--- src/rtl/stream_demux_1ton.sv ---
// Registered 1-to-NOUT valid/ready demux: channel picked by in_sel on a packet's first beat and
// locked until in_last; one-entry output register, bad-channel packets discarded and counted.
module stream_demux_1ton #(
  parameter int WIDTH = 8,
  parameter int NOUT  = 4,
  parameter int SELW  = 2
) (
  input  logic                  clk,
  input  logic                  rst,
  input  logic                  in_valid,
  output logic                  in_ready,
  input  logic [WIDTH-1:0]      in_data,
  input  logic [SELW-1:0]       in_sel,
  input  logic                  in_last,
  output logic [NOUT-1:0]       out_valid,
  input  logic [NOUT-1:0]       out_ready,
  output logic [NOUT*WIDTH-1:0] out_data,
  output logic [NOUT-1:0]       out_last,
  output logic [7:0]            drop_cnt,
  output logic                  busy
);
  typedef enum logic [1:0] {IDLE, ROUTE, DROP} state_t;

  state_t           state;
  logic [SELW-1:0]  lock_ch;
  logic [SELW-1:0]  hold_ch;
  logic [WIDTH-1:0] hold_data;
  logic             hold_last;
  logic             hold_full;

  logic [NOUT-1:0]  ch_hit;
  logic [SELW-1:0]  dest;
  logic             sel_bad;
  logic             dropping;
  logic             drain;
  logic             accept;

  always_comb begin
    ch_hit = '0;
    for (int k = 0; k < NOUT; k++) begin
      ch_hit[k] = (hold_ch == SELW'(k));
    end
  end

  assign out_valid = hold_full ? ch_hit : '0;
  assign out_last  = (hold_full && hold_last) ? ch_hit : '0;

  // Non-addressed slices are forced to zero so only the live channel carries data.
  always_comb begin
    out_data = '0;
    for (int k = 0; k < NOUT; k++) begin
      out_data[k*WIDTH +: WIDTH] = out_valid[k] ? hold_data : '0;
    end
  end

  assign drain    = |(out_valid & out_ready);
  assign sel_bad  = (state == IDLE) && ({1'b0, in_sel} >= (SELW+1)'(NOUT));
  assign dropping = (state == DROP) || sel_bad;
  assign dest     = (state == IDLE) ? in_sel : lock_ch;
  assign in_ready = !rst && (dropping || !hold_full || drain);
  assign accept   = in_valid && in_ready;
  assign busy     = (state != IDLE) || hold_full;

  always_ff @(posedge clk) begin
    if (rst) begin
      state     <= IDLE;
      lock_ch   <= '0;
      hold_ch   <= '0;
      hold_data <= '0;
      hold_last <= 1'b0;
      hold_full <= 1'b0;
      drop_cnt  <= '0;
    end else begin
      // A drain and a routed accept in the same cycle simply reload the register.
      if (accept && !dropping) begin
        hold_data <= in_data;
        hold_ch   <= dest;
        hold_last <= in_last;
        hold_full <= 1'b1;
      end else if (drain) begin
        hold_full <= 1'b0;
      end

      if (accept) begin
        case (state)
          IDLE: begin
            if (sel_bad) begin
              if (drop_cnt != 8'hFF) drop_cnt <= drop_cnt + 8'd1;
              if (!in_last) state <= DROP;
            end else begin
              lock_ch <= in_sel;
              if (!in_last) state <= ROUTE;
            end
          end
          ROUTE, DROP: begin
            if (in_last) state <= IDLE;
          end
          default: state <= IDLE;
        endcase
      end
    end
  end
endmodule

--- config.mk ---
export PLATFORM = asap7
export DESIGN_NAME = stream_demux_1ton
export DESIGN_NICKNAME = d
export VERILOG_FILES = /design/src/rtl/stream_demux_1ton.sv
export SDC_FILE = /design/constraint.sdc
export NUM_CORES = 1
export LEC_CHECK = 0
export CAP_MARGIN = 20
export CORE_MARGIN = 1
export CORE_UTILIZATION = 50
export CORNER = BC
export CTS_BUF_LIST = BUFx4_ASAP7_75t_R BUFx8_ASAP7_75t_R BUFx16f_ASAP7_75t_R
export DETAILED_ROUTE_END_ITERATION = 8
export DONT_BUFFER_PORTS = 1
export PLACE_DENSITY = 0.68
export SLEW_MARGIN = 25
export SYNTH_ARGS = -nofsm -noshare
export SYNTH_HDL_FRONTEND = slang
export SYNTH_SLANG_ARGS = --single-unit
export TNS_END_PERCENT = 20
--- constraint.sdc ---
# times in ps, capacitances in fF
create_clock -name clk -period 213 [get_ports clk]
set_clock_uncertainty 5 [all_clocks]
set_input_delay 21.3 -clock clk [delete_from_list [all_inputs] [get_ports clk]]
set_output_delay 21.3 -clock clk [all_outputs]
set_load 3 [all_outputs]
# ---- Yosys cells after proc, flatten, opt, wreduce, memory -nomap -nowiden
# Cells that the tools add are included.
# Widths: inputs -> output; s select.
dict set report totals {
  regBits 16
  latch_bits 0
  ram_bits 0
  rom_bits 0
  inputBits 18
  output_inout_bits 50
  wordCells 43
  mem_count 0
}
dict set report op_classes {
  add_sub_neg 0
  n_mul 0
  div 0
  order_cmp 0
  eq_ne 7
  n_shift 0
  mux 12
  bitwise 1
  reduce_logical 17
}
# operator n
set ops {}
lappend ops {{$mux 8} 4}
lappend ops {{$mux 4} 2}
lappend ops {{$eq 2x2->1 const B} 3}
lappend ops {{$mux 2} 3}
lappend ops {{$and 4x4->4} 1}
lappend ops {{$eq 2x1->1 const B} 2}
lappend ops {{$logic_and 1x1->1} 4}
lappend ops {{$logic_not 2->1} 2}
lappend ops {{$ne 2x2->1 const B} 2}
lappend ops {{$pmux 2 s2} 1}
lappend ops {{$reduce_bool 2->1} 2}
lappend ops {{$reduce_or 4->1} 1}
lappend ops {{$logic_not 1->1} 3}
lappend ops {{$logic_or 1x1->1} 3}
lappend ops {{$reduce_and 3->1} 1}
lappend ops {{$mux 1} 2}
lappend ops {{$reduce_or 2->1} 1}

# ---- Depth between registers and ports, before layout
# Gate-level depths: netlist (run 1).
dict set report depth {
  word_depth 9
  depth_mapped 6
  depth_no_buf 4
}

# ---- Worst setup path before layout (run 1)
# No wires, ideal clock.
dict set report synth_path {
  path_type {register to output}
  from {reg hold_full}
  to {out in_ready}
  arrival_ps 160.9
  required_time_ps 186.7
  slack_ps 25.8
  stages_incl_launch_ff 6
  n_path_buf 1
  path_cell_list {DFFHQNx1 NOR2x1 OA211x2 AOI21x1 BUFx6f AND2x2}
}
dict set report synth_via {
  elab_chain_cells 5
  word_cells_on_any_way 7
  cone_classes {1 x mux; 1 x bitwise; 5 x reduce/logical}
}
# item line_no
set synth_lines {}
lappend synth_lines {{start, declared} 29} ;# logic hold_full;
lappend synth_lines {{start signal, assigned} 71} ;# hold_full <= 1'b0;
lappend synth_lines {{start signal, assigned} 79} ;# hold_full <= 1'b1;
lappend synth_lines {{start signal, assigned} 81} ;# hold_full <= 1'b0;
lappend synth_lines {{$mux 4} 45} ;# assign out_valid = hold_full ? ch_hit : '0;
lappend synth_lines {{$and 4x4->4} 56} ;# assign drain = |(out_valid & out_ready);
lappend synth_lines {{$reduce_or 4->1} 56}
lappend synth_lines {{$logic_or 1x1->1 *} 60} ;# assign in_ready = !rst && (dropping || !hold_full || drain);
lappend synth_lines {{$logic_and 1x1->1 *} 60}
lappend synth_lines {{end, declared} 11} ;# output logic in_ready,
# Mark *: on every way between the ends. The rest lies on a longest branch, timed or not.

==> impl_metrics.py, run 1 <==
metrics = {
    "status": {
        "status": "completed",
    },
    "timing": {
        "fmax_mhz": 4820,
        "worst_pin_slew_ps": 82.3,
        "timing.hold.ws_ps": 0.431,
        "rsz0062_at_grt": "no",
        "slew_headroom_pct": 74.3,
        "setup_tns_ps": 0,
        "finalMaxSlewViolations": 0,
        "hold_viol_final": 0,
        "min_period_over_period_pct": 97.3,
        "setup_viol": 0,
        "period_minus_slack_ps": 207,
    },
    "floorplan": {
        "boundaryPins": 68,
        "die_h_um": 7.45,
        "initial_core_util_pct": 53.6,
        "core_um2": 27.7,
        "die_w_um": 7.45,
        "dieArea_um2": 55.5,
        "num_rows": 19,
    },
    "synth": {
        "synth_cell_types": 17,
        "syn-instance-count": 127,
        "yosysTopAreaCellShare_pct": 27.7,
        "seq_area_frac_synth_pct": 25.5,
        "synth_area_leaders": "NOR2x1 28%, DFFHQNx1 26%, AOI221x1 17%, BUFx2 11%, INVx1 3.2%",
        "yosysWarnings": 1,
        "syn_area_um2": 14.8,
        "syn-mean-instance-area_um2": 0.117,
        "ys_seq_elements": 13,
        "yosys.area.top_type": "NOR2x1",
    },
    "power_and_ir_drop": {
        "p_per_area_nw_per_um2": 15700,
        "p_clk_share_pct": 28.3,
        "p_comb_share_pct": 25.5,
        "switching_share_pct": 33.9,
        "intPower_mw": 0.172,
        "power.share.sequential_pct": 46.2,
        "vdd_ir_drop_max_v": 0.00897,
        "p_leak_nw": 7.04,
        "switchingPower_mw": 0.0882,
    },
    "setup_path": {
        "worst-endpoint-arrival_ps": 181,
        "worstPathRequired_ps": 187,
        "cpMostUsedCell": "INVx1",
        "cp-end-kind": "primary output",
        "critPathMaxFanout": 10,
        "cpMaxStageDelayCell": "OR3x1",
        "path_buf_inv": 2,
        "critPathKind": "flip-flop to primary output",
        "r2r_slack_ps": 40,
        "crit_family": "simple AND/OR/NAND/NOR gates",
        "cpPeakStageDelay_ps": 52,
        "startpoint_type": "flip-flop",
        "cp_cell_sequence": "INVx1 -> OR3x1 -> INVx1",
    },
    "global_route": {
        "use_m3_pct": 13.3,
        "grt_pass1_vias": 1059,
        "grt_pass1_wl_um": 502,
        "gr-total-overflow": 0,
        "grt_max_degree": 14,
        "grt.m4_usage_pct": 3.91,
        "use_m2_pct": 13.6,
        "grt_use_total_pct": 7.06,
        "top_usage_layer": "M2",
    },
    "finish": {
        "drive_gt1_share_pct": 26.3,
        "insertedDiodeCount": 0,
        "nets": 156,
        "post-route-util_pct": 59.8,
        "synthToLayoutAreaGrowth_pct": 11.7,
    },
    "cts": {
        "cts_tree": "built",
        "cts.sinks": 13,
        "cts_made_buffers": 3,
        "cts.reportedPaths.clkPinSlew_ps": 13,
        "ctsRootBufferMaster": "BUFx4",
        "cts.path.max_buffers": 2,
        "htree_levels": 1,
        "clk_latency_ps": 36,
    },
    "hold_path": {
        "min_path_type": "input port to flip-flop",
    },
    "placed_design": {
        "hpwl_um": 246,
        "place_congestion": 0.473,
        "numPortBuffers": 0,
    },
    "drt": {
        "drt_iter0_drc": 16,
        "first_pass_iters": 3,
        "wl_per_cell_um": 1.77,
        "via_count": 1042,
        "wl_um": 309,
        "vias_per_cell": 5.95,
        "ant_nets": 0,
        "drc": 0,
    },
    "flow_run": {
        "drv_cap": 0,
    },
}
[cells in the mapped netlist]
cell       n
NAND2x1    4
AOI21x1    2
INVx1     11
AND3x1     2
AOI221x1  12
TIELOx1    1
BUFx6f     2
DFFHQNx1  13
NOR2x1    47
AND2x2     2
OA211x2    1
OR3x1      3
BUFx3      1
OAI21x1    1
OR2x2      1
AO211x2    2
BUFx2     22
[layout make-up]
class | count | area (um2)
tie | 8 | 0.350
multi-input combinational | 77 | 8.56
inverter | 11 | 0.481
tap | 38 | 1.11
clock buffer | 4 | 0.408
sequential | 13 | 3.81
timing repair buffer | 24 | 1.87
fill | 160 | 11.1
[per-layer routing]
metal	routed length [um]	vias up
M4	38	36
M7	0	-
M3	137	92
M6	0	0
M2	108	509
M5	24	0
M1	-	405
[flip-flops by register name (all words and copies together) (netlist names)]
register,count
hold_full,1
state,1
hold_last,1
lock_ch,2
hold_data,8
[placed cells by master (no fill, tap or decap)]
cell type  instances
AOI21x1            2
OR3x1              2
TIELOx1            8
OA211x2            1
AOI221x1          12
AO211x2            2
BUFx2             20
OR3x2              1
BUFx6f             1
NOR2x1            47
OR2x2              1
AND3x1             2
NAND2x1            4
OAI21x1            1
DFFHQNx2           1
DFFHQNx1          12
AND2x2             2
BUFx4              4
INVx1             11
BUFx3              3
[power groups by stage]
stage	sequential [mW]	clock (mW)	combinational (mW)
2_1_floorplan	0.110	0	0.0751
3_3_place_gp	0.122	0	0.0541
3_5_place_dp	0.123	0	0.0543
4_1_cts	0.120	0.0743	0.0661
5_1_grt	0.121	0.0782	0.0694
6_report	0.120	0.0736	0.0663
[worst paths after layout]
check	from	end	depth (start not counted)
max reg2reg	lock_ch[0]	lock_ch[0]	6
max	lock_ch[1]	out_valid[1]	3
min reg2reg	lock_ch[1]	lock_ch[1]	1
min	rst	hold_full	2
[per-stage QoR]
step / total power [mW] / instance area (um2) / setup slack, ps / cells
global route: 0.268 / 16.6 / 0.109 / 175
finish: 0.260 / 16.6 / 5.74 / 175
floorplan: 0.185 / 15.1 / 25.8 / 134
global placement: 0.176 / 14.6 / 36.0 / 150
CTS: 0.261 / 16.6 / 1.20 / 175
detailed placement: 0.177 / 14.6 / 34.7 / 150
[logic make-up after synthesis]
logic type      share of synthesized area (%)
simple gates                             34.8
buf+inv                                  16.6
compound gates                           22.8
flops                                    25.5
other cells                             0.295
[timing repair]
item	4_1_cts	5_1_grt
hold buffers	20	0
setup endpoints to repair	11	10
setup buffers	1	0
gates resized for setup	1	1
hold endpoints to repair	13	0
Note: power is estimated with default switching activity, not from simulation.
==> inputs of run 2 (changes only) <==
==> constraint.sdc (replaced) <==
# times in ps, capacitances in fF
create_clock -name clk -period 193 [get_ports clk]
set_clock_uncertainty 5 [all_clocks]
set_input_delay 19.3 -clock clk [delete_from_list [all_inputs] [get_ports clk]]
set_output_delay 19.3 -clock clk [all_outputs]
set_load 3 [all_outputs]
==> run 2 against run 1 <==
  * The flow now finishes with violations (negative setup slack)
  * Core utilization increased by 2.8 points
  * First-iteration DRC count fell by 88%
  * Critical path depth is the same
  * Count of clock-buffer cells in the layout stayed put
  * Total power up 14%
  * Worst setup slack worse by 8.6 ps
  * Combinational power is 21% higher
  * Wire length is 5.2% higher
  * Critical path type unchanged
  * Critical endpoint is now out_data[3]
==> impl_metrics.py, run 2 (synthesis gave the netlist of run 1 again) <==
metrics = {
    "timing": {
        "fmax_mhz": 5110,
        "hold_viol_final": 0,
        "period_minus_slack_ps": 196,
        "timing.hold.ws_ps": 1.00,
        "min_period_over_period_pct": 101,
        "setup_ws_ps": -2.82,
        "setup_tns_ps": -18.9,
        "setup_viol": 16,
        "finalMaxSlewViolations": 0,
        "slew_headroom_pct": 74.2,
        "worst_pin_slew_ps": 82.5,
        "rsz0062_at_grt": "yes",
    },
    "finish": {
        "nets": 165,
        "drive_gt1_share_pct": 32.9,
        "regMostFlops": "hold_data",
        "post-route-util_pct": 62.7,
        "insertedDiodeCount": 0,
        "reg.largest.list": "hold_data: 8 flops, lock_ch: 2 flops",
        "synthToLayoutAreaGrowth_pct": 17.0,
        "largest_reg_flops": 8,
        "layout_common_cells": "47 x NOR2x1, 23 x BUFx2, 12 x AOI221x1",
        "final_common_cell": "NOR2x1",
    },
    "cts": {
        "ctsRootBufferMaster": "BUFx4",
        "htree_levels": 1,
        "clk_latency_ps": 37,
        "cts_made_buffers": 3,
        "cts.path.max_buffers": 2,
        "cts.reportedPaths.clkPinSlew_ps": 13,
        "cts_tree": "built",
        "cts.sinks": 13,
    },
    "floorplan": {
        "core_um2": 27.7,
        "initial_core_util_pct": 53.6,
        "die_h_um": 7.45,
        "boundaryPins": 68,
        "dieArea_um2": 55.5,
        "num_rows": 19,
        "die_w_um": 7.45,
    },
    "setup_path": {
        "critPathLaunch": "lock_ch[0]",
        "worst-endpoint-arrival_ps": 172,
        "endpoint": "out_data[3]",
        "r2r_slack_ps": 17,
        "cpMaxStageDelayCell": "DFFHQNx2",
        "startpoint_type": "flip-flop",
        "reg2reg_depth": 5,
        "cpPeakStageDelay_ps": 53,
        "r2r-start": "lock_ch[1]",
        "critPathMaxFanout": 10,
        "critPathKind": "flip-flop to primary output",
        "cp_cell_sequence": "INVx1 -> OR3x2 -> NOR2x1",
        "worstPathRequired_ps": 169,
        "reg2reg_to": "hold_data[2]",
        "cp-end-kind": "primary output",
    },
    "drt": {
        "vias_per_cell": 6.04,
        "drc": 0,
        "first_pass_iters": 2,
        "drt_iter0_drc": 2,
        "via_count": 1111,
        "wl_um": 325,
        "wl_per_cell_um": 1.77,
        "ant_nets": 0,
    },
    "placed_design": {
        "place_congestion": 0.475,
        "hpwl_um": 242,
        "numPortBuffers": 0,
    },
    "flow_run": {
        "drv_cap": 0,
    },
    "global_route": {
        "grt_pass1_vias": 1069,
        "gr-total-overflow": 0,
        "grt_pass1_wl_um": 500,
        "grt_max_degree": 14,
        "grt_use_total_pct": 6.94,
    },
    "hold_path": {
        "min_path_type": "input port to flip-flop",
    },
    "power_and_ir_drop": {
        "vdd_ir_drop_max_v": 0.00807,
        "p_leak_nw": 7.91,
        "p_per_area_nw_per_um2": 17100,
        "total_power_mw": 0.297,
    },
    "status": {
        "status": "finished with violations",
        "violations": "negative setup slack",
    },
}
run 2: critical path, delay by kind of cell, from the launching register on:
family / cells / cell delay [ps]
simple gates: 2 / 63
buf+inv: 1 / 14
flops: 1 / 53
run 2: worst min-delay path by stage:
stage / from / end / cells past startpoint
final: rst / hold_last / 2
after global routing: rst / hold_last / 2
after CTS: rst / hold_data[7] / 2
after detailed placement: rst / hold_full / 1
after global placement: rst / hold_full / 1
after floorplan: rst / hold_data[1] / 1
run 2: cell type report:
type	count	area, um2
tap	38	1.11
fill	156	10.3
inverter	11	0.481
sequential	13	3.82
tie	8	0.350
multi-input combinational	77	8.65
timing repair buffer	33	2.55
clock buffer	4	0.408
run 2: layer usage:
metal	GRT usage, %	wire [um]
M2	14.2	117
M3	12.4	141
M4	3.41	40
M5	4.21	26
M6	0	0
M7	0	0
run 2: what timing repair did:
action,4_1_cts,5_1_grt
pin swaps,0,5
setup buffers,0,7
gates resized for setup,5,1
hold buffers,23,0
endpoints found under the hold margin,13,0
endpoints found under the setup margin,41,31
run 2: through the flow:
step,worst slack [ps],instances,instance area [um2]
finish,-2.82,184,17.4
detailed placement,18.8,150,14.5
global route,-7.22,184,17.4
global placement,22.5,150,14.5
CTS,-5.87,177,16.7
floorplan,7.78,134,15.1
run 2: power by group:
part | internal (mW) | total (mW) | switching, mW
registers | 0.114 | 0.133 | 0.0185
logic | 0.0315 | 0.0800 | 0.0484
clock network | 0.0493 | 0.0848 | 0.0354
==> inputs of run 3 (changes only) <==
==> constraint.sdc (replaced) <==
# times in ps, capacitances in fF
create_clock -name clk -period 200 [get_ports clk]
set_clock_uncertainty 5 [all_clocks]
set_input_delay 20 -clock clk [delete_from_list [all_inputs] [get_ports clk]]
set_output_delay 20 -clock clk [all_outputs]
set_load 3 [all_outputs]
==> run 3 against run 2 <==
  * The flow now finishes without violations
  * Die area unchanged
  * Wire length down 5.2%
  * Count of clock-buffer cells in the layout unchanged
  * Critical endpoint is now out_valid[0]
  * Largest power group unchanged
==> impl_metrics.py, run 3 (synthesis gave the netlist of run 1 again) <==
metrics = {
    "cts": {
        "clk_latency_ps": 37,
        "cts.reportedPaths.clkPinSlew_ps": 13,
        "ctsRootBufferMaster": "BUFx4",
        "cts_made_buffers": 3,
        "cts.sinks": 13,
        "cts_tree": "built",
        "cts.path.max_buffers": 2,
        "htree_levels": 1,
    },
    "finish": {
        "largest_reg_flops": 8,
        "insertedDiodeCount": 0,
        "nets": 159,
        "reg.largest.list": "hold_data: 8 flops, lock_ch: 2 flops",
        "fill_cells": 161,
        "drive_gt1_share_pct": 30.0,
        "final_common_cell": "NOR2x1",
        "layout_common_cells": "47 x NOR2x1, 22 x BUFx2, 12 x AOI221x1",
        "regMostFlops": "hold_data",
        "synthToLayoutAreaGrowth_pct": 13.2,
    },
    "global_route": {
        "grt_use_total_pct": 7.10,
        "grt_pass1_wl_um": 514,
        "gr-total-overflow": 0,
        "grt_max_degree": 14,
        "grt_pass1_vias": 1108,
    },
    "setup_path": {
        "cp_cell_sequence": "INVx1 -> OR3x2 -> INVx1",
        "crit_family": "flip-flops",
        "path_buf_inv": 2,
        "critPathMaxFanout": 10,
        "cpPeakStageDelay_ps": 54,
        "startpoint_type": "flip-flop",
        "cpMostUsedCell": "INVx1",
        "worstPathRequired_ps": 175,
        "cp-end-kind": "primary output",
        "cpMaxStageDelayCell": "DFFHQNx2",
        "r2r_slack_ps": 26,
        "worst-endpoint-arrival_ps": 173,
        "critPathKind": "flip-flop to primary output",
    },
    "timing": {
        "setup_viol": 0,
        "hold_viol_final": 0,
        "worst_pin_slew_ps": 81.4,
        "slew_headroom_pct": 74.6,
        "fmax_mhz": 5050,
        "period_minus_slack_ps": 198,
        "finalMaxSlewViolations": 0,
        "setup_tns_ps": 0,
        "min_period_over_period_pct": 98.9,
        "rsz0062_at_grt": "yes",
    },
    "drt": {
        "via_count": 1078,
        "ant_nets": 0,
        "vias_per_cell": 6.06,
        "wl_um": 308,
        "wl_per_cell_um": 1.73,
        "drc": 0,
        "drt_iter0_drc": 10,
        "first_pass_iters": 2,
    },
    "power_and_ir_drop": {
        "p_per_area_nw_per_um2": 16700,
        "p_leak_nw": 7.24,
        "vdd_ir_drop_max_v": 0.00700,
        "total_power_mw": 0.281,
    },
    "floorplan": {
        "dieArea_um2": 55.5,
        "initial_core_util_pct": 53.6,
        "boundaryPins": 68,
        "die_w_um": 7.45,
        "num_rows": 19,
        "core_um2": 27.7,
        "die_h_um": 7.45,
    },
    "placed_design": {
        "numPortBuffers": 0,
        "place_congestion": 0.469,
        "hpwl_um": 243,
    },
    "status": {
        "status": "completed",
    },
    "flow_run": {
        "drv_cap": 0,
    },
    "hold_path": {
        "min_path_type": "input port to flip-flop",
    },
}
[run 3: cell count changes in the layout (fill, tap and decap cells not counted), sizes merged]
cell  delta
BUF      -6
[run 3: routing by layer]
metal	GRT usage, %	routed length [um]
M4	3.41	38
M6	0	0
M7	0	0
M5	3.77	25
M2	14.6	111
M3	13.2	133
[run 3: cell type report]
| type | count | area, um2 | share of cell area (%) |
|---|---|---|---|
| Inverter | 11 | 0.481 | 2.86 |
| Tap cell | 38 | 1.11 | 6.60 |
| Clock buffer | 4 | 0.408 | 2.43 |
| Multi-Input combinational cell | 77 | 8.59 | 51.1 |
| Sequential cell | 13 | 3.82 | 22.7 |
| Timing Repair Buffer | 27 | 2.04 | 12.2 |
| Tie cell | 8 | 0.350 | 2.08 |
[run 3: power by group]
| part | internal (mW) | leakage [nW] | switching, mW |
|---|---|---|---|
| Clock | 0.0476 | 0.304 | 0.0335 |
| Sequential | 0.110 | 2.16 | 0.0184 |
| Combinational | 0.0263 | 4.77 | 0.0447 |
[run 3: through the flow]
stage | instance area, um2 | std cells | setup WS, ps | util (%) | hold slack [ps]
floorplan | 15.1 | 134 | 14.1 | - | 11.7
global placement | 14.5 | 150 | 28.0 | 52.5 | 11.1
detailed placement | 14.5 | 150 | 24.4 | 52.5 | 11.5
CTS | 16.6 | 176 | -0.0719 | 59.9 | 0.453
global route | 16.8 | 178 | -2.90 | 60.6 | 1.91
finish | 16.8 | 178 | 2.17 | 60.6 | 0.911
[run 3: timing repair]
item | CTS | global route
endpoints found under the hold margin | 13 | 0
setup buffers | 0 | 2
setup endpoints to repair | 41 | 31
gates resized for setup | 4 | 1
hold buffers | 22 | 0
[run 3: path summary, 6_finish.rpt]
kind,endpoint,cells after the start,from
worst max-delay path,out_valid[0],3,lock_ch[0]
worst min-delay path,hold_full,2,rst
worst max register to register,hold_data[7],5,hold_full
worst min register to register,lock_ch[1],1,lock_ch[1]
